===== config.mk =====
export PLATFORM = ihp-sg13g2
export DESIGN_NAME = riscv_run_ctrl_flat
export DESIGN_NICKNAME = d
export VERILOG_FILES = /design/src/rtl/riscv_run_ctrl_if.sv /design/src/rtl/riscv_run_ctrl.sv /design/src/flat_wrapper.sv
export SDC_FILE = /design/constraint.sdc
export NUM_CORES = 1
export LEC_CHECK = 0
export BUFFER_PORTS_ARGS = -buffer_cell sg13g2_buf_1
export CORE_AREA = 35 35 221 178
export CTS_CLUSTER_SIZE = 8
export DETAILED_ROUTE_END_ITERATION = 16
export DIE_AREA = 0 0 256 213
export GPL_TIMING_DRIVEN = 1
export PLACE_DENSITY = 0.48
export SYNTH_ARGS = -nofsm -noshare
export SYNTH_HDL_FRONTEND = slang
export SYNTH_SLANG_ARGS = --single-unit

===== constraint.sdc =====
create_clock -name clk -period 2.4 [get_ports clk]
set_input_delay 0.24 -clock clk [delete_from_list [all_inputs] [get_ports clk]]
set_output_delay 0.24 -clock clk [all_outputs]
set_load 0.01 [all_outputs]

===== src/rtl/riscv_run_ctrl_if.sv =====
// riscv_run_ctrl_if: bundle between the run controller and its environment.
// Carries the run handshake, the core snoop signals (pc / register-file write
// port), the core reset and the run status.
// Optional: RUN_CTRL_EXPECT_EN adds expected/pass/fail.
interface riscv_run_ctrl_if #(
  parameter int XLEN  = 32,
  parameter int CNT_W = 16
);
  logic             start;
  logic [XLEN-1:0]  pc;
  logic             rf_we;
  logic [4:0]       rf_waddr;
  logic [XLEN-1:0]  rf_wdata;
  logic             core_reset;
  logic             busy;
  logic             done;
  logic             timed_out;
  logic [XLEN-1:0]  result;
  logic             result_valid;
  logic [CNT_W-1:0] cycles;
`ifdef RUN_CTRL_EXPECT_EN
  logic [XLEN-1:0]  expected;
  logic             pass;
  logic             fail;

  modport master (
    output start, pc, rf_we, rf_waddr, rf_wdata, expected,
    input  core_reset, busy, done, timed_out, result, result_valid, cycles, pass, fail
  );
  modport slave (
    input  start, pc, rf_we, rf_waddr, rf_wdata, expected,
    output core_reset, busy, done, timed_out, result, result_valid, cycles, pass, fail
  );
`else
  modport master (
    output start, pc, rf_we, rf_waddr, rf_wdata,
    input  core_reset, busy, done, timed_out, result, result_valid, cycles
  );
  modport slave (
    input  start, pc, rf_we, rf_waddr, rf_wdata,
    output core_reset, busy, done, timed_out, result, result_valid, cycles
  );
`endif
endinterface


===== src/rtl/riscv_run_ctrl.sv =====
// riscv_run_ctrl: run controller for the single-cycle RISC-V core.
// On start it holds the core in reset for RST_CYCLES, then lets it run while
// snooping the register-file write port for RESULT_REG. The run ends when the
// PC stays unchanged for HALT_STABLE cycles (halt) or after MAX_CYCLES RUN
// cycles (timeout); halt wins when both happen on the same edge.
// Optional: RUN_CTRL_EXPECT_EN adds expected input and pass/fail outputs.
module riscv_run_ctrl #(
  parameter int XLEN        = 32,
  parameter int RESULT_REG  = 28,
  parameter int RST_CYCLES  = 2,
  parameter int MAX_CYCLES  = 100,
  parameter int HALT_STABLE = 4,
  parameter int CNT_W       = 16
) (
  input logic            clk,
  input logic            reset,
  riscv_run_ctrl_if.slave bus
);

  localparam int ST_W = $clog2(HALT_STABLE + 1);
  localparam int RC_W = (RST_CYCLES > 1) ? $clog2(RST_CYCLES) : 1;

  localparam logic [4:0]       RES_ADDR   = 5'(RESULT_REG);
  localparam logic [CNT_W-1:0] MAX_CNT    = CNT_W'(MAX_CYCLES);
  localparam logic [ST_W-1:0]  HALT_CNT   = ST_W'(HALT_STABLE);
  localparam logic [RC_W-1:0]  RC_LAST    = RC_W'(RST_CYCLES - 1);
  localparam bit               CAPTURE_EN = (RESULT_REG != 0);

  typedef enum logic [1:0] {
    S_IDLE,
    S_RESET_CORE,
    S_RUN,
    S_DONE
  } state_t;

  state_t           state_q, state_d;
  logic [RC_W-1:0]  rst_cnt_q, rst_cnt_d;
  logic [XLEN-1:0]  pc_q, pc_d;
  logic [ST_W-1:0]  stable_q, stable_d;
  logic [CNT_W-1:0] cycles_q, cycles_d;
  logic [XLEN-1:0]  result_q, result_d;
  logic             result_valid_q, result_valid_d;
  logic             done_q, done_d;
  logic             timed_out_q, timed_out_d;
  logic             busy_q, busy_d;
  logic             core_reset_q, core_reset_d;
  logic             halt, tmo;
`ifdef RUN_CTRL_EXPECT_EN
  logic             pass_q, pass_d;
  logic             fail_q, fail_d;
`endif

  // Next-state and next-output computation for the run FSM.
  always_comb begin
    state_d        = state_q;
    rst_cnt_d      = rst_cnt_q;
    pc_d           = pc_q;
    stable_d       = stable_q;
    cycles_d       = cycles_q;
    result_d       = result_q;
    result_valid_d = result_valid_q;
    done_d         = done_q;
    timed_out_d    = timed_out_q;
    busy_d         = busy_q;
    core_reset_d   = core_reset_q;
    halt           = 1'b0;
    tmo            = 1'b0;
`ifdef RUN_CTRL_EXPECT_EN
    pass_d         = pass_q;
    fail_d         = fail_q;
`endif

    unique case (state_q)
      S_IDLE, S_DONE: begin
        if (bus.start) begin
          state_d        = S_RESET_CORE;
          rst_cnt_d      = '0;
          stable_d       = '0;
          cycles_d       = '0;
          result_d       = '0;
          result_valid_d = 1'b0;
          done_d         = 1'b0;
          timed_out_d    = 1'b0;
          busy_d         = 1'b1;
          core_reset_d   = 1'b1;
`ifdef RUN_CTRL_EXPECT_EN
          pass_d         = 1'b0;
          fail_d         = 1'b0;
`endif
        end
      end

      S_RESET_CORE: begin
        if (rst_cnt_q == RC_LAST) begin
          state_d      = S_RUN;
          core_reset_d = 1'b0;
        end else begin
          rst_cnt_d = rst_cnt_q + RC_W'(1);
        end
      end

      S_RUN: begin
        cycles_d = cycles_q + CNT_W'(1);
        pc_d     = bus.pc;
        // cycles_q == 0 marks the first RUN cycle: pc_q is stale there.
        if (cycles_q == '0) begin
          stable_d = '0;
        end else if (bus.pc == pc_q) begin
          stable_d = stable_q + ST_W'(1);
        end else begin
          stable_d = '0;
        end

        if (CAPTURE_EN && bus.rf_we && (bus.rf_waddr == RES_ADDR)) begin
          result_d       = bus.rf_wdata;
          result_valid_d = 1'b1;
        end

        halt = (stable_d == HALT_CNT);
        tmo  = (cycles_d == MAX_CNT);
        if (halt || tmo) begin
          state_d      = S_DONE;
          done_d       = 1'b1;
          timed_out_d  = !halt;
          busy_d       = 1'b0;
          core_reset_d = 1'b1;
`ifdef RUN_CTRL_EXPECT_EN
          // Verdict uses the values being committed on this edge, so a
          // result written in the final cycle is judged too.
          pass_d = halt && result_valid_d && (result_d == bus.expected);
          fail_d = !(halt && result_valid_d && (result_d == bus.expected));
`endif
        end
      end

      default: state_d = S_IDLE;
    endcase
  end

  // State and registered outputs; reset holds the core in reset.
  always_ff @(posedge clk or posedge reset) begin
    if (reset) begin
      state_q        <= S_IDLE;
      rst_cnt_q      <= '0;
      pc_q           <= '0;
      stable_q       <= '0;
      cycles_q       <= '0;
      result_q       <= '0;
      result_valid_q <= 1'b0;
      done_q         <= 1'b0;
      timed_out_q    <= 1'b0;
      busy_q         <= 1'b0;
      core_reset_q   <= 1'b1;
`ifdef RUN_CTRL_EXPECT_EN
      pass_q         <= 1'b0;
      fail_q         <= 1'b0;
`endif
    end else begin
      state_q        <= state_d;
      rst_cnt_q      <= rst_cnt_d;
      pc_q           <= pc_d;
      stable_q       <= stable_d;
      cycles_q       <= cycles_d;
      result_q       <= result_d;
      result_valid_q <= result_valid_d;
      done_q         <= done_d;
      timed_out_q    <= timed_out_d;
      busy_q         <= busy_d;
      core_reset_q   <= core_reset_d;
`ifdef RUN_CTRL_EXPECT_EN
      pass_q         <= pass_d;
      fail_q         <= fail_d;
`endif
    end
  end

  assign bus.core_reset   = core_reset_q;
  assign bus.busy         = busy_q;
  assign bus.done         = done_q;
  assign bus.timed_out    = timed_out_q;
  assign bus.result       = result_q;
  assign bus.result_valid = result_valid_q;
  assign bus.cycles       = cycles_q;
`ifdef RUN_CTRL_EXPECT_EN
  assign bus.pass         = pass_q;
  assign bus.fail         = fail_q;
`endif

endmodule

===== src/flat_wrapper.sv =====
// flat-port wrapper written by rule: the top's interface ports become plain ports
module riscv_run_ctrl_flat 
#(
  parameter int XLEN        = 32,
  parameter int RESULT_REG  = 28,
  parameter int RST_CYCLES  = 2,
  parameter int MAX_CYCLES  = 100,
  parameter int HALT_STABLE = 4,
  parameter int CNT_W       = 16
)
  (clk, reset, bus_start, bus_pc, bus_rf_we, bus_rf_waddr, bus_rf_wdata, bus_core_reset, bus_busy, bus_done, bus_timed_out, bus_result, bus_result_valid, bus_cycles);
  riscv_run_ctrl_if #(.XLEN(XLEN), .CNT_W(CNT_W)) bus_i ();
  input logic clk;
  input logic reset;
  input wire logic [$bits(bus_i.start)-1:0] bus_start;
  input wire logic [$bits(bus_i.pc)-1:0] bus_pc;
  input wire logic [$bits(bus_i.rf_we)-1:0] bus_rf_we;
  input wire logic [$bits(bus_i.rf_waddr)-1:0] bus_rf_waddr;
  input wire logic [$bits(bus_i.rf_wdata)-1:0] bus_rf_wdata;
  output wire logic [$bits(bus_i.core_reset)-1:0] bus_core_reset;
  output wire logic [$bits(bus_i.busy)-1:0] bus_busy;
  output wire logic [$bits(bus_i.done)-1:0] bus_done;
  output wire logic [$bits(bus_i.timed_out)-1:0] bus_timed_out;
  output wire logic [$bits(bus_i.result)-1:0] bus_result;
  output wire logic [$bits(bus_i.result_valid)-1:0] bus_result_valid;
  output wire logic [$bits(bus_i.cycles)-1:0] bus_cycles;
  assign bus_i.start = bus_start;
  assign bus_i.pc = bus_pc;
  assign bus_i.rf_we = bus_rf_we;
  assign bus_i.rf_waddr = bus_rf_waddr;
  assign bus_i.rf_wdata = bus_rf_wdata;
  assign bus_core_reset = bus_i.core_reset;
  assign bus_busy = bus_i.busy;
  assign bus_done = bus_i.done;
  assign bus_timed_out = bus_i.timed_out;
  assign bus_result = bus_i.result;
  assign bus_result_valid = bus_i.result_valid;
  assign bus_cycles = bus_i.cycles;
  riscv_run_ctrl #(.XLEN(XLEN), .RESULT_REG(RESULT_REG), .RST_CYCLES(RST_CYCLES), .MAX_CYCLES(MAX_CYCLES), .HALT_STABLE(HALT_STABLE), .CNT_W(CNT_W)) u_core (.clk(clk), .reset(reset), .bus(bus_i));
endmodule

Word-level counts from Yosys, hierarchy flattened
Index checks and enable logic that the tools add are counted.
Widths: inputs -> output; s select.
Storage, ports and cells
  bits in registers: 91
  bits of input ports: 73
  output and inout bits: 53
  logic and storage cells: 66
Cells by class
  $add $sub $neg: 3
  eq/ne operators: 11
  mux-type cells: 28
  reductions and logical operators: 13
Operators with widths (count)
  $mux 32: 2
  $pmux 32 s2: 1
  $eq 32x32->1: 1
  $pmux 16 s2: 1
  $add 16x1->16 const B: 1
  $eq 16x7->1 const B: 1
  $logic_not 16->1: 1
  $mux 16: 1
  $mux 3: 4
  $pmux 1 s2: 5
  $reduce_and 3->1: 3
  $mux 1: 8
  $mux 2: 3
  $ne 2x1->1 const B: 3
  $pmux 2 s3: 1
  $pmux 3 s2: 1
  $eq 5x5->1 const B: 1
  $eq 2x2->1 const B: 2
  $reduce_and 2->1: 2
  $reduce_bool 2->1: 2
  $add 3x1->3 const B: 1
  $eq 3x3->1 const B: 1
  $pmux 1 s3: 1
  $eq 2x1->1 const B: 1
  other kinds (7): 7

Longest topological paths before layout
Gate-level depths: netlist (run 1).
  word-level depth: 8
  gate-level depth with buffers: 8
  mapped depth without buffers: 6

Worst setup path before layout (run 1)
Ideal clock, no wire load.
  path kind: register to register
  from: register u_core.cycles_q[3], in the netlist u_core.bus.cycles[3]
  to: register u_core.state_q[0]
  setup time: 0.138 ns
  arrival time: 1.189 ns
  required time: 2.262 ns
  path slack: 1.073 ns
  cell stages (with the launch flop): 7
  buffers on the path: 0
  clock period less this slack: 1.327 ns
  cell sequence: dfrbpq_1 -> and4_2 -> nand4_1 -> mux2_1 -> nor4_2 -> nor2_1 -> a221oi_1
Between the ends
  longest elaborated chain between the ends: 7
  elaborated cells between the ends (all ways): 9
  classes of those cells: 1 x add/sub; 3 x eq/ne; 2 x mux; 3 x reduce/logical
RTL lines
  from (decl): RTL line riscv_run_ctrl.sv:40  | logic [CNT_W-1:0] cycles_q, cycles_d;
  from (signal assigned): RTL line riscv_run_ctrl.sv:163  | cycles_q <= cycles_d;
  parallel branches: the longest is 4 deep, another holds $add 16x1->16
  $logic_or 1x1->1 *: RTL line riscv_run_ctrl.sv:121  | if (halt || tmo) begin
  $ne 2x1->1 (no line) *
  $reduce_and 3->1 (no line) *
  to (signal assigned): RTL line riscv_run_ctrl.sv:159  | state_q <= state_d;
  to (decl): RTL line riscv_run_ctrl.sv:36  | state_t state_q, state_d;
Every way passes the cells marked *. The select of a mux whose other input is x is not followed.
A chain may end at the register's enable or synchronous reset.

Final worst setup path (run 1)
  from: register u_core.state_q[1]
  to: register u_core.result_q[9], in the netlist u_core.bus.result[9]
Between the ends
  longest elaborated chain between the ends: 4
  elaborated cells between the ends (all ways): 9
  classes of those cells: 4 x eq/ne; 1 x mux; 4 x reduce/logical
RTL lines
  $eq 2x2->1 or $logic_not 2->1 (tied branches): RTL line riscv_run_ctrl.sv:73  | unique case (state_q)
  $reduce_or 2->1: RTL line riscv_run_ctrl.sv:73
  $ne 2x2->1 (no line) or $reduce_bool 2->1 (tied branches)
  $reduce_and 3->1 (no line)
  to (signal assigned): RTL line riscv_run_ctrl.sv:164  | result_q <= result_d;
  to (decl): RTL line riscv_run_ctrl.sv:41  | logic [XLEN-1:0] result_q, result_d;
Several ways; a longest one is shown, not always the timed one.

==> flow_results.xml, run 1 <==
<?xml version="1.0" encoding="UTF-8"?>
<metrics>
  <group name="pwr">
    <metric name="power_switching_share" unit="">0.168</metric>
    <metric name="cell_internal_pwr" unit="mW">3.27</metric>
    <metric name="seq_power_share" unit="">0.561</metric>
    <metric name="max-vdd-ir-drop" unit="mV">7.33</metric>
    <metric name="pwrdens" unit="mW/mm^2">415</metric>
    <metric name="power_frac_comb" unit="">0.063</metric>
    <metric name="clock_power_share" unit="">0.376</metric>
    <metric name="power.static_leakage" unit="nW">1090</metric>
    <metric name="power_switching" unit="uW">661</metric>
  </group>
  <group name="hold_path">
    <metric name="hold_path.class" unit="">input pin to register</metric>
    <metric name="hold_path_startpoint" unit="">bus_rf_wdata[13]</metric>
  </group>
  <group name="global_routing">
    <metric name="grtUsageTotal" unit="">0.0466</metric>
    <metric name="grt_max_degree" unit="">17</metric>
    <metric name="antenna_found_initial" unit="">0</metric>
    <metric name="vias_in_the_first_global_route" unit="">3773</metric>
    <metric name="grt_overflow" unit="">0</metric>
    <metric name="first_pass_grt_wire_length" unit="um">27700</metric>
  </group>
  <group name="routing">
    <metric name="drt_pre_antenna_iters" unit="">4</metric>
    <metric name="detail_route.wirelength" unit="um">18600</metric>
    <metric name="initialDrtViolationCount" unit="">130</metric>
    <metric name="vias_per_cell" unit="">5.96</metric>
    <metric name="metal3_length" unit="um">9530</metric>
    <metric name="antenna_left" unit="">0</metric>
    <metric name="vias" unit="">3336</metric>
    <metric name="remaining_drc_errors" unit="">0</metric>
    <metric name="routed-wl-metal4" unit="um">113</metric>
    <metric name="detail_route.wirelength.metal2" unit="um">8960</metric>
    <metric name="routed_wire_length_per_instance" unit="um">33.2</metric>
  </group>
  <group name="yosys">
    <metric name="netlist-cell-type-count" unit="">29</metric>
    <metric name="synth.cell_area" unit="sq mm">0.00765</metric>
    <metric name="synth-warning-count" unit="">1</metric>
    <metric name="synth-main-ff-cell" unit="">sg13g2_dfrbpq_1</metric>
    <metric name="synth-seq-cells" unit="">91</metric>
    <metric name="synth_sequential_area_ratio" unit="">0.583</metric>
    <metric name="post_synth_inst_count" unit="">391</metric>
    <metric name="syn_avg_cell_area" unit="sq um">19.6</metric>
    <metric name="synth_fp_nets" unit="">464</metric>
  </group>
  <group name="setup_path">
    <metric name="worst-endpoint-required" unit="ps">2580</metric>
    <metric name="cp-start-kind" unit="">register</metric>
    <metric name="crit_fanout" unit="">8</metric>
    <metric name="timing.setup.critical_path_class" unit="">register to register</metric>
    <metric name="critPathArrivalTime" unit="ps">1720</metric>
    <metric name="crit_path_start" unit="">u_core.state_q[1]</metric>
    <metric name="worst-r2r-setup-slack" unit="ps">860</metric>
    <metric name="cp-end-kind" unit="">register</metric>
    <metric name="rr_startpoint" unit="">u_core.state_q[1]</metric>
  </group>
  <group name="layout">
    <metric name="final.fill_count" unit="">1649</metric>
    <metric name="leading_cell_type_in_the_layout_fill_and_taps_excluded" unit="">sg13g2_buf_1</metric>
    <metric name="nets" unit="">630</metric>
    <metric name="layout.cells.most_common_list" unit="">163 x sg13g2_buf_1, 91 x sg13g2_dfrbpq_1, 46 x sg13g2_inv_1</metric>
    <metric name="antenna_cells" unit="">0</metric>
    <metric name="cell_count_final_fillers_out" unit="">560</metric>
    <metric name="area_delta_synth_final" unit="%">24.0</metric>
    <metric name="drive_gt1_frac" unit="">0.0393</metric>
  </group>
  <group name="status">
    <metric name="run_status" unit="">complete, but fails checks</metric>
    <metric name="failed_checks" unit="">fanout limit</metric>
  </group>
  <group name="sta">
    <metric name="drv_slew" unit="">0</metric>
    <metric name="grt_setup_unrepaired" unit="">false</metric>
    <metric name="period_needed" unit="ps">1540</metric>
    <metric name="hold_violations" unit="">0</metric>
    <metric name="max_slew_margin" unit="">0.841</metric>
    <metric name="fanout_violations" unit="">1</metric>
    <metric name="worst-slew-pin-transition" unit="ps">398</metric>
    <metric name="timing.final.setup_violations" unit="">0</metric>
    <metric name="smallest_hold_slack" unit="ps">132</metric>
    <metric name="max_freq" unit="MHz">651</metric>
    <metric name="final.period_utilization" unit="">0.640</metric>
    <metric name="finClkSkew" unit="ps">2.51</metric>
    <metric name="tns" unit="ps">0</metric>
  </group>
  <group name="clock_network">
    <metric name="cts_clk_pin_slew_worst_paths" unit="ps">30</metric>
    <metric name="worst_skew_late_latency" unit="ps">300</metric>
    <metric name="post_cts_hold_buffer_count" unit="">0</metric>
    <metric name="cts_max_level" unit="">4</metric>
    <metric name="count_of_buffers_added_by_post_cts_timing_repair_for_setup" unit="">0</metric>
    <metric name="cts_resized" unit="">0</metric>
    <metric name="max_clock_buf_depth" unit="">2</metric>
    <metric name="tritoncts" unit="">done</metric>
    <metric name="clock_sinks" unit="">91</metric>
    <metric name="clk_root_buffer_cell" unit="">sg13g2_buf_8</metric>
    <metric name="number_of_buffers_created_by_cts" unit="">17</metric>
  </group>
  <group name="floorplan">
    <metric name="design.die.area" unit="sq mm">0.0545</metric>
    <metric name="core.rowCount" unit="">37</metric>
    <metric name="floorplan.initialDensity" unit="">0.294</metric>
    <metric name="die_w" unit="um">256</metric>
    <metric name="io_pins" unit="">126</metric>
    <metric name="coreArea" unit="sq mm">0.0260</metric>
    <metric name="die_height" unit="um">213</metric>
    <metric name="well_tap_count" unit="">0</metric>
  </group>
  <group name="placed_design">
    <metric name="detailed_place_hpwl" unit="um">15200</metric>
    <metric name="placement.io_buffers" unit="">125</metric>
    <metric name="final_weighted_congestion_in_routability_driven_placement" unit="">0.574</metric>
    <metric name="placed_cells_incl_taps" unit="">538</metric>
  </group>
  <group name="run">
    <metric name="maxCapViolations" unit="">0</metric>
  </group>
</metrics>
-- Yosys cell counts, types with 2 or more instances --
cell / count / share of area
sg13g2_a21o_1: 5 / 0.0083
sg13g2_a21oi_1: 14 / 0.017
sg13g2_a22oi_1: 35 / 0.050
sg13g2_and2_1: 5 / 0.0059
sg13g2_and3_1: 4 / 0.0066
sg13g2_and4_1: 3 / 0.0057
sg13g2_buf_1: 15 / 0.014
sg13g2_dfrbpq_1: 91 / 0.58
sg13g2_inv_1: 41 / 0.029
sg13g2_mux2_1: 34 / 0.081
sg13g2_nand2_1: 18 / 0.017
sg13g2_nand2b_1: 4 / 0.0047
sg13g2_nand3_1: 5 / 0.0059
sg13g2_nand4_1: 7 / 0.010
sg13g2_nor2_1: 12 / 0.011
sg13g2_nor2b_1: 2 / 0.0024
sg13g2_nor3_1: 3 / 0.0036
sg13g2_nor4_1: 13 / 0.019
sg13g2_nor4_2: 2 / 0.0057
sg13g2_o21ai_1: 32 / 0.038
sg13g2_or2_1: 5 / 0.0059
sg13g2_xor2_1: 34 / 0.065
-- power by group through the flow --
stage / Clock (mW) / Combinational [mW] / Sequential, mW
5_1_grt: 1.58 / 0.278 / 2.21
6_report: 1.48 / 0.247 / 2.20
3_3_place_gp: 0 / 0.250 / 2.22
2_1_floorplan: 0 / 0.0951 / 2.24
3_5_place_dp: 0 / 0.256 / 2.22
4_1_cts: 1.52 / 0.253 / 2.21
-- path summary, 6_finish.rpt --
check                                          end  depth (start not counted)
setup / recovery              u_core.bus.result[9]                          6
hold / removal               u_core.bus.result[13]                          3
setup reg to reg              u_core.bus.result[9]                          6
hold reg to reg            u_core.bus.result_valid                          2
max in group asynchronous    u_core.bus.cycles[13]                          5
min in group asynchronous          u_core.pc_q[12]                          2
-- flip-flops by register name (all words and copies together), names as in the netlist, 2 cells and up --
signal             cells
u_core.state_q         2
u_core.pc_q           32
u_core.bus.result     32
u_core.stable_q        3
u_core.bus.cycles     16
-- through the flow --
step                      cell area (sq um)  setup slack [ps]  utilization  total power, mW
after floorplan                        7650               381            -             2.33
after global placement                 8710               720        0.335             2.47
after detailed placement               8710               700        0.335             2.47
after CTS                              9480               833        0.365             3.98
after global routing                   9480               694        0.365             4.07
final                                  9480               864        0.365             3.93
-- worst max-delay path, stage by stage, from the launching register on --
cell	delay, ps
sg13g2_dfrbpq_1	190
sg13g2_nor2b_1	340
sg13g2_nor2_1	140
sg13g2_nor2_1	340
sg13g2_buf_1	250
sg13g2_a22oi_1	110
sg13g2_inv_1	40
-- layer usage --
layer,vias up,GRT usage,part of all wire
Metal2,1536,0.101,0.48
Metal3,27,0.0867,0.51
Metal1,1773,-,-
Metal4,0,0,0.0061
Metal5,-,0,0
-- layout make-up --
type	count	area, sq um	share of cell area
Sequential cell	91	4460	0.470
Timing Repair Buffer	164	1190	0.126
Clock inverter	5	27.2	0.00287
Inverter	41	223	0.0235
Clock buffer	17	749	0.0790
Multi-Input combinational cell	242	2830	0.299
-- kinds of logic (layout without fill, tap and decap cells) --
family                 after synthesis  in the layout  share of synthesized area
multiplexers                        34             34                     0.0807
flip-flops                          91             91                      0.583
AO/OA/AOI/OAI                       87             87                      0.114
XOR/XNOR                            35             35                     0.0664
AND/OR/NAND/NOR                     86             86                      0.109
buffers and inverters               58            227                     0.0465
Power figures use the tool's default switching activity.
==> run 2: changes to the inputs <==
--- a/config.mk
+++ b/config.mk
@@ -5,11 +5,12 @@
 export SDC_FILE = /design/constraint.sdc
 export NUM_CORES = 1
 export LEC_CHECK = 0
+export ABC_AREA = 1
 export BUFFER_PORTS_ARGS = -buffer_cell sg13g2_buf_1
-export CORE_AREA = 35 35 221 178
+export CORE_AREA = 35 35 223 179
 export CTS_CLUSTER_SIZE = 8
 export DETAILED_ROUTE_END_ITERATION = 16
-export DIE_AREA = 0 0 256 213
+export DIE_AREA = 0 0 258 214
 export GPL_TIMING_DRIVEN = 1
 export PLACE_DENSITY = 0.48
 export SYNTH_ARGS = -nofsm -noshare
==> constraint.sdc (replaced) <==
create_clock -name clk -period 1.55 [get_ports clk]
set_input_delay 0.155 -clock clk [delete_from_list [all_inputs] [get_ports clk]]
set_output_delay 0.155 -clock clk [all_outputs]
set_load 0.01 [all_outputs]
==> run 2 against run 1 <==
  * The run ends with fanout limit, setup timing unresolved
  * Flip-flop and latch count stayed put
  * Fmax shrank 7.0%
  * First-iteration DRC count rose by 15%
==> flow_results.xml, run 2 <==
<?xml version="1.0" encoding="UTF-8"?>
<metrics>
  <group name="routing">
    <metric name="detail_route.wirelength.metal2" unit="um">10200</metric>
    <metric name="remaining_drc_errors" unit="">0</metric>
    <metric name="vias" unit="">3834</metric>
    <metric name="vias_per_cell" unit="">5.38</metric>
    <metric name="routed-wl-metal4" unit="um">244</metric>
    <metric name="initialDrtViolationCount" unit="">149</metric>
    <metric name="topRoutingLayerUsed" unit="">Metal5</metric>
    <metric name="routed_wire_length_per_instance" unit="um">27.7</metric>
    <metric name="detail_route.wirelength" unit="um">19700</metric>
    <metric name="antenna_left" unit="">0</metric>
    <metric name="drt_pre_antenna_iters" unit="">4</metric>
    <metric name="metal3_length" unit="um">9250</metric>
  </group>
  <group name="setup_path">
    <metric name="crit_fanout" unit="">4</metric>
    <metric name="worstPathCellList" unit="">inv_2 -&gt; nor3_2 -&gt; nand3_1 -&gt; nor3_2 -&gt; nand3_1 -&gt; buf_2 -&gt; xnor2_1 -&gt; buf_1 -&gt; buf_1 -&gt; buf_1 -&gt; buf_1 -&gt; buf_1 -&gt; buf_1 -&gt; buf_1 -&gt; buf_1 -&gt; o21ai_1</metric>
    <metric name="crit-reg2reg-capture" unit="">u_core.bus.cycles[11]</metric>
    <metric name="critPathArrivalTime" unit="ps">1820</metric>
    <metric name="rr_worst_depth" unit="">16</metric>
    <metric name="worst-r2r-setup-slack" unit="ps">-100</metric>
    <metric name="timing.setup.critical_path_class" unit="">register to register</metric>
    <metric name="critPathMostFrequentCell" unit="">sg13g2_buf_1</metric>
    <metric name="worst-endpoint-required" unit="ps">1720</metric>
    <metric name="critical_path.n_buffers_inverters" unit="">10</metric>
    <metric name="rr_startpoint" unit="">u_core.bus.cycles[2]</metric>
    <metric name="cp-start-kind" unit="">register</metric>
    <metric name="critical_path.slowest_cell" unit="">sg13g2_dfrbpq_2</metric>
    <metric name="critPathMaxStageDelay" unit="ps">200</metric>
    <metric name="crit_family" unit="">buffers and inverters</metric>
    <metric name="cp-end-kind" unit="">register</metric>
  </group>
  <group name="clock_network">
    <metric name="clock_sinks" unit="">91</metric>
    <metric name="max_clock_buf_depth" unit="">2</metric>
    <metric name="cts_max_level" unit="">4</metric>
    <metric name="cts_clk_pin_slew_worst_paths" unit="ps">30</metric>
    <metric name="clk_root_buffer_cell" unit="">sg13g2_buf_8</metric>
    <metric name="tritoncts" unit="">done</metric>
    <metric name="worst_skew_late_latency" unit="ps">300</metric>
    <metric name="number_of_buffers_created_by_cts" unit="">17</metric>
  </group>
  <group name="yosys">
    <metric name="synth_fp_nets" unit="">548</metric>
    <metric name="synth-warning-count" unit="">1</metric>
    <metric name="syn_avg_cell_area" unit="sq um">16.5</metric>
    <metric name="synth_top_cells_by_count" unit="">98 x sg13g2_nand2_1, 91 x sg13g2_dfrbpq_1, 75 x sg13g2_inv_1</metric>
    <metric name="synth-seq-cells" unit="">91</metric>
    <metric name="synth.cell_area" unit="sq mm">0.00782</metric>
    <metric name="synth-main-ff-cell" unit="">sg13g2_dfrbpq_1</metric>
    <metric name="synth_most_common_cell" unit="">sg13g2_nand2_1</metric>
    <metric name="post_synth_inst_count" unit="">475</metric>
    <metric name="synth_top_area_share" unit="">0.570</metric>
    <metric name="synth_largest_area_cell" unit="">sg13g2_dfrbpq_1</metric>
    <metric name="netlist-cell-type-count" unit="">23</metric>
    <metric name="synth_sequential_area_ratio" unit="">0.570</metric>
    <metric name="synth_top_cells_by_area" unit="">sg13g2_dfrbpq_1 57%, sg13g2_nand2_1 9.1%, sg13g2_o21ai_1 7.4%, sg13g2_inv_1 5.2%, sg13g2_mux2_1 4.4%</metric>
  </group>
  <group name="placed_design">
    <metric name="detailed_place_hpwl" unit="um">16200</metric>
    <metric name="placement.io_buffers" unit="">125</metric>
    <metric name="final_weighted_congestion_in_routability_driven_placement" unit="">0.555</metric>
  </group>
  <group name="pwr">
    <metric name="power_switching" unit="mW">1.85</metric>
    <metric name="max-vdd-ir-drop" unit="mV">7.74</metric>
    <metric name="report.power.total" unit="mW">8.08</metric>
    <metric name="power_frac_comb" unit="">0.201</metric>
    <metric name="seq_power_share" unit="">0.515</metric>
    <metric name="pwrdens" unit="mW/mm^2">784</metric>
    <metric name="cell_internal_pwr" unit="mW">6.23</metric>
    <metric name="clock_power_share" unit="">0.284</metric>
    <metric name="power.static_leakage" unit="nW">1050</metric>
    <metric name="power_switching_share" unit="">0.228</metric>
  </group>
  <group name="sta">
    <metric name="timing.final.setup_violations" unit="">7</metric>
    <metric name="drv_slew" unit="">0</metric>
    <metric name="period_needed" unit="ps">1650</metric>
    <metric name="smallest_hold_slack" unit="ps">24.9</metric>
    <metric name="max_freq" unit="MHz">605</metric>
    <metric name="finClkSkew" unit="ps">4.52</metric>
    <metric name="final.period_utilization" unit="">1.07</metric>
    <metric name="max_slew_margin" unit="">0.899</metric>
    <metric name="worst-slew-pin-transition" unit="ps">252</metric>
    <metric name="fanout_violations" unit="">1</metric>
    <metric name="timing.final.ws_setup" unit="ps">-102</metric>
    <metric name="hold_violations" unit="">0</metric>
    <metric name="tns" unit="ps">-511</metric>
    <metric name="grt_setup_unrepaired" unit="">true</metric>
  </group>
  <group name="hold_path">
    <metric name="hold_path_startpoint" unit="">bus_rf_wdata[0]</metric>
    <metric name="hold_end" unit="">u_core.bus.result[0]</metric>
    <metric name="hold_path.class" unit="">input pin to register</metric>
    <metric name="min_delay_path_depth" unit="">3</metric>
  </group>
  <group name="floorplan">
    <metric name="die_height" unit="um">214</metric>
    <metric name="coreArea" unit="sq mm">0.0262</metric>
    <metric name="well_tap_count" unit="">0</metric>
    <metric name="io_pins" unit="">126</metric>
    <metric name="die_w" unit="um">258</metric>
    <metric name="floorplan.initialDensity" unit="">0.298</metric>
    <metric name="core.rowCount" unit="">37</metric>
    <metric name="design.die.area" unit="sq mm">0.0552</metric>
  </group>
  <group name="layout">
    <metric name="leading_cell_type_in_the_layout_fill_and_taps_excluded" unit="">sg13g2_buf_1</metric>
    <metric name="area_delta_synth_final" unit="%">31.8</metric>
    <metric name="drive_gt1_frac" unit="">0.0744</metric>
    <metric name="nets" unit="">782</metric>
    <metric name="layout.cells.most_common_list" unit="">206 x sg13g2_buf_1, 95 x sg13g2_nand2_1, 88 x sg13g2_dfrbpq_1</metric>
    <metric name="antenna_cells" unit="">0</metric>
  </group>
  <group name="global_routing">
    <metric name="first_pass_grt_wire_length" unit="um">29500</metric>
    <metric name="grt_max_degree" unit="">17</metric>
    <metric name="antenna_found_initial" unit="">0</metric>
    <metric name="grt_overflow" unit="">0</metric>
    <metric name="vias_in_the_first_global_route" unit="">4183</metric>
    <metric name="grtUsageTotal" unit="">0.0484</metric>
  </group>
  <group name="status">
    <metric name="failed_checks" unit="">fanout limit, setup timing</metric>
    <metric name="run_status" unit="">complete, but fails checks</metric>
  </group>
  <group name="run">
    <metric name="maxCapViolations" unit="">0</metric>
  </group>
</metrics>
==> run 2: changes by cell type in the layout (fill, tap and decap cells not counted), moves of 13 or more <==
cell | before | now
sg13g2_a22oi_1 | 35 | 5
sg13g2_o21ai_1 | 32 | 64
sg13g2_mux2_1 | 34 | 19
sg13g2_buf_1 | 163 | 206
sg13g2_xor2_1 | 34 | 11
sg13g2_xnor2_1 | 1 | 14
sg13g2_inv_1 | 46 | 77
sg13g2_nand2_1 | 18 | 95
==> run 2: worst reg2reg max path, stage by stage (launching register included) <==
cell,delay (ps)
sg13g2_dfrbpq_2,200
sg13g2_inv_2,40
sg13g2_nor3_2,110
sg13g2_nand3_1,130
sg13g2_nor3_2,100
sg13g2_nand3_1,130
sg13g2_buf_2,120
sg13g2_xnor2_1,110
sg13g2_buf_1,80
sg13g2_buf_1,60
sg13g2_buf_1,60
sg13g2_buf_1,60
sg13g2_buf_1,60
sg13g2_buf_1,60
sg13g2_buf_1,60
sg13g2_buf_1,60
sg13g2_o21ai_1,80
==> run 2: worst max-delay path by stage <==
stage | from | endpoint | slack, ps | cells past startpoint
floorplan | u_core.bus.cycles[1] | u_core.bus.done | -30 | 14
global placement | bus_pc[18] | u_core.bus.done | -40 | 13
detailed placement | bus_pc[25] | u_core.bus.busy | -100 | 13
CTS | u_core.bus.cycles[2] | u_core.bus.done | -60 | 16
global route | u_core.bus.cycles[2] | u_core.bus.cycles[11] | -220 | 16
finish | u_core.bus.cycles[2] | u_core.bus.cycles[11] | -100 | 16
==> run 2: kinds of logic after synthesis <==
kind of cell    share of synthesized area
xor+xnor                           0.0464
compound gates                     0.0942
flops                               0.570
simple gates                        0.179
buf+inv                            0.0661
mux                                0.0441
==> run 2: final cells by class <==
| cell class | instances | area (sq um) |
|---|---|---|
| repair buffers | 230 | 1790 |
| clock inverters | 5 | 27.2 |
| inverters | 75 | 414 |
| fillers | 1664 | 15900 |
| clock buffers | 17 | 749 |
| multi-input cells | 294 | 2860 |
| flip-flops and latches | 91 | 4460 |
==> run 2: power groups by stage <==
stage	logic [mW]	registers, mW	clock network (mW)
final	1.63	4.16	2.29
after CTS	1.63	4.17	2.34
after floorplan	1.03	4.17	0
after global placement	1.57	4.18	0
after global routing	1.85	4.21	2.42
after detailed placement	1.60	4.19	0
==> run 2: routing by layer <==
metal   track usage  up-vias
Metal4            0        2
Metal2        0.112     1717
Metal1            -     2071
Metal5            0        -
Metal3       0.0845       44
==> run 2: stage by stage <==
step / setup WS [ps] / cells / cell area (sq um) / utilization
floorplan: -33.5 / 475 / 7830 / -
global placement: -35.0 / 668 / 9250 / 0.353
detailed placement: -99.3 / 668 / 9250 / 0.353
CTS: -63.9 / 706 / 10200 / 0.389
global route: -225 / 712 / 10300 / 0.393
finish: -102 / 712 / 10300 / 0.393
==> run 2: timing repair <==
item	CTS	global route
setup buffers	12	2
setup endpoints to repair	6	27
gates resized for setup	4	6
endpoints found under the hold margin	4	5
pin swaps	3	0
hold buffers	4	5
==> run 3: changes to the inputs <==
--- a/config.mk
+++ b/config.mk
@@ -6,6 +6,7 @@
 export NUM_CORES = 1
 export LEC_CHECK = 0
 export ABC_AREA = 1
+export ABC_CLOCK_PERIOD_IN_PS = 1550
 export BUFFER_PORTS_ARGS = -buffer_cell sg13g2_buf_1
 export CORE_AREA = 35 35 223 179
 export CTS_CLUSTER_SIZE = 8
==> constraint.sdc (replaced) <==
create_clock -name clk -period 1.55 [get_ports clk]
set_input_delay 0.0775 -clock clk [delete_from_list [all_inputs] [get_ports clk]]
set_output_delay 0.0775 -clock clk [all_outputs]
set_load 0.01 [all_outputs]
==> run 3 against run 2 <==
  * The run still ends with fanout limit, setup timing unresolved
  * Critical path depth is 1 higher
  * Wire length is 4.5% higher
  * Core utilization is 3.5 points higher
  * Sequential power hardly changed
  * Combinational power is 3% higher
  * Clock skew is 2.3 ps higher
  * Fmax hardly changed
  * Flip-flop and latch count stayed put
  * Final cell count is 8.4% higher
  * Count of clock-buffer cells in the layout is 10 higher
  * Die area stayed put
==> flow_results.xml, run 3 (same netlist as run 2, synthesis figures left out) <==
<?xml version="1.0" encoding="UTF-8"?>
<metrics>
  <group name="global_routing">
    <metric name="grt_max_degree" unit="">17</metric>
    <metric name="first_pass_grt_wire_length" unit="um">30600</metric>
    <metric name="grtUsageTotal" unit="">0.0496</metric>
    <metric name="antenna_found_initial" unit="">0</metric>
    <metric name="vias_in_the_first_global_route" unit="">4359</metric>
    <metric name="grt_overflow" unit="">0</metric>
  </group>
  <group name="routing">
    <metric name="vias" unit="">4001</metric>
    <metric name="detail_route.wirelength.metal2" unit="um">10800</metric>
    <metric name="initialDrtViolationCount" unit="">191</metric>
    <metric name="metal3_length" unit="um">9640</metric>
    <metric name="vias_per_cell" unit="">5.18</metric>
    <metric name="routed-wl-metal4" unit="um">202</metric>
    <metric name="remaining_drc_errors" unit="">0</metric>
    <metric name="routed_wire_length_per_instance" unit="um">26.7</metric>
    <metric name="drt_pre_antenna_iters" unit="">4</metric>
    <metric name="detail_route.wirelength" unit="um">20600</metric>
    <metric name="antenna_left" unit="">0</metric>
  </group>
  <group name="setup_path">
    <metric name="cp-end-kind" unit="">register</metric>
    <metric name="critPathMostFrequentCell" unit="">sg13g2_buf_1</metric>
    <metric name="crit_family" unit="">buffers and inverters</metric>
    <metric name="critPathArrivalTime" unit="ps">1820</metric>
    <metric name="timing.setup.critical_path_class" unit="">register to register</metric>
    <metric name="worstPathCellList" unit="">nand2_2 -&gt; nor3_2 -&gt; buf_2 -&gt; nand4_1 -&gt; xnor2_1 -&gt; buf_1 -&gt; buf_1 -&gt; buf_1 -&gt; buf_1 -&gt; buf_1 -&gt; buf_1 -&gt; buf_1 -&gt; buf_1 -&gt; buf_1 -&gt; buf_1 -&gt; nand2_2 -&gt; o21ai_1</metric>
    <metric name="worst-endpoint-required" unit="ps">1720</metric>
    <metric name="critical_path.slowest_cell" unit="">sg13g2_dfrbpq_2</metric>
    <metric name="crit_fanout" unit="">3</metric>
    <metric name="critical_path.n_buffers_inverters" unit="">11</metric>
    <metric name="critPathMaxStageDelay" unit="ps">190</metric>
    <metric name="cp-start-kind" unit="">register</metric>
  </group>
  <group name="pwr">
    <metric name="max-vdd-ir-drop" unit="mV">10.2</metric>
    <metric name="power.static_leakage" unit="nW">1010</metric>
    <metric name="report.power.total" unit="mW">8.25</metric>
    <metric name="pwrdens" unit="mW/mm^2">735</metric>
  </group>
  <group name="sta">
    <metric name="smallest_hold_slack" unit="ps">23.6</metric>
    <metric name="grt_setup_unrepaired" unit="">true</metric>
    <metric name="worst-slew-pin-transition" unit="ps">257</metric>
    <metric name="max_freq" unit="MHz">606</metric>
    <metric name="max_slew_margin" unit="">0.898</metric>
    <metric name="finClkSkew" unit="ps">6.85</metric>
    <metric name="drv_slew" unit="">0</metric>
    <metric name="period_needed" unit="ps">1650</metric>
    <metric name="timing.final.setup_violations" unit="">7</metric>
    <metric name="hold_violations" unit="">0</metric>
    <metric name="timing.final.ws_setup" unit="ps">-101</metric>
    <metric name="final.period_utilization" unit="">1.07</metric>
    <metric name="fanout_violations" unit="">1</metric>
  </group>
  <group name="clock_network">
    <metric name="max_clock_buf_depth" unit="">2</metric>
    <metric name="clk_root_buffer_cell" unit="">sg13g2_buf_8</metric>
    <metric name="worst_skew_late_latency" unit="ps">300</metric>
    <metric name="number_of_buffers_created_by_cts" unit="">17</metric>
    <metric name="clock_sinks" unit="">91</metric>
    <metric name="tritoncts" unit="">done</metric>
    <metric name="cts_clk_pin_slew_worst_paths" unit="ps">30</metric>
    <metric name="cts_max_level" unit="">4</metric>
  </group>
  <group name="layout">
    <metric name="antenna_cells" unit="">0</metric>
    <metric name="area_delta_synth_final" unit="%">43.5</metric>
    <metric name="drive_gt1_frac" unit="">0.0609</metric>
    <metric name="postLayoutCoreUtil" unit="">0.427</metric>
    <metric name="final.fill_count" unit="">1605</metric>
    <metric name="leading_cell_type_in_the_layout_fill_and_taps_excluded" unit="">sg13g2_buf_1</metric>
    <metric name="postLayoutCellArea" unit="sq mm">0.0112</metric>
    <metric name="cell_count_final_fillers_out" unit="">772</metric>
    <metric name="layout.cells.most_common_list" unit="">221 x sg13g2_buf_1, 94 x sg13g2_nand2_1, 88 x sg13g2_dfrbpq_1</metric>
    <metric name="nets" unit="">832</metric>
  </group>
  <group name="floorplan">
    <metric name="die_height" unit="um">214</metric>
    <metric name="well_tap_count" unit="">0</metric>
    <metric name="design.die.area" unit="sq mm">0.0552</metric>
    <metric name="core.rowCount" unit="">37</metric>
    <metric name="coreArea" unit="sq mm">0.0262</metric>
    <metric name="io_pins" unit="">126</metric>
    <metric name="floorplan.initialDensity" unit="">0.298</metric>
    <metric name="die_w" unit="um">258</metric>
  </group>
  <group name="run">
    <metric name="maxCapViolations" unit="">0</metric>
  </group>
  <group name="status">
    <metric name="failed_checks" unit="">fanout limit, setup timing</metric>
    <metric name="run_status" unit="">complete, but fails checks</metric>
  </group>
  <group name="placed_design">
    <metric name="placedInstanceArea" unit="sq mm">0.00918</metric>
    <metric name="placed_cells_incl_taps" unit="">661</metric>
    <metric name="detailed_place_hpwl" unit="um">16300</metric>
    <metric name="final_weighted_congestion_in_routability_driven_placement" unit="">0.552</metric>
    <metric name="placement.io_buffers" unit="">125</metric>
  </group>
  <group name="hold_path">
    <metric name="hold_path.class" unit="">input pin to register</metric>
  </group>
</metrics>
==> run 3: cell types whose count changed in the layout (fill, tap and decap cells not counted) <==
| cell | before | now |
|---|---|---|
| sg13g2_nor2_2 | 1 | 2 |
| sg13g2_nor2_1 | 24 | 23 |
| sg13g2_nor3_2 | 3 | 4 |
| sg13g2_buf_4 | 2 | 0 |
| sg13g2_nor3_1 | 7 | 6 |
| sg13g2_buf_2 | 13 | 6 |
| sg13g2_buf_1 | 206 | 221 |
| sg13g2_nand2_1 | 95 | 94 |
| sg13g2_nand2_2 | 9 | 10 |
| sg13g2_dlygate4sd3_1 | 9 | 63 |
==> run 3: final timing paths <==
path	startpoint	to	slack (ps)	cells after the start
min	bus_pc[10]	u_core.pc_q[10]	20	2
max	u_core.bus.cycles[0]	u_core.bus.cycles[8]	-100	17
max reg2reg	u_core.bus.cycles[0]	u_core.bus.cycles[8]	-100	17
min in group asynchronous	reset	u_core.state_q[0]	30	2
max in group asynchronous	reset	u_core.bus.cycles[10]	1020	4
min reg2reg	u_core.bus.result[23]	u_core.bus.result[23]	290	2
==> run 3: stage by stage <==
step | worst slack, ps | TNS [ps]
floorplan | -33.5 | -173
global placement | -49.3 | -227
detailed placement | -105 | -470
CTS | -66.5 | -285
global route | -251 | -1700
finish | -101 | -553
==> run 3: where the power goes <==
| group | switching (mW) | total [mW] | internal (mW) |
|---|---|---|---|
| combinational | 0.913 | 1.68 | 0.771 |
| sequential | 0.222 | 4.17 | 3.95 |
| clock | 0.767 | 2.39 | 1.63 |
| total | 1.90 | 8.25 | 6.35 |
==> run 3: layer usage <==
metal | track usage | part of all wire | vias up
Metal5 | 0 | 0 | -
Metal4 | 0 | 0.0098 | 0
Metal3 | 0.0860 | 0.47 | 30
Metal2 | 0.115 | 0.52 | 1789
Metal1 | - | - | 2182
==> run 3: worst register-to-register path: cells and delay by family (launching register included) <==
kind                      cells  stage delay, ps
AOI/OAI and AO/OA             1              40
and+or+nand+nor               4             350
buffers and inverters        11             780
DFF                           1             190
xor gates and xnor gates      1             150
==> run 3: layout make-up <==
| type | count | area, sq um | share of cell area |
|---|---|---|---|
| timing repair buffer | 280 | 2610 | 0.233 |
| sequential | 91 | 4460 | 0.398 |
| clock inverter | 5 | 27.2 | 0.00243 |
| clock buffer | 27 | 822 | 0.0733 |
| multi-input combinational | 294 | 2880 | 0.257 |
| inverter | 75 | 414 | 0.0369 |
==> run 3: what timing repair did <==
item	in CTS	in global routing
hold buffers	62	1
hold endpoints to repair	62	1
pin swaps	2	2
cloned	0	0
resized for setup	3	7
endpoints found under the setup margin	6	18
setup buffers	4	13
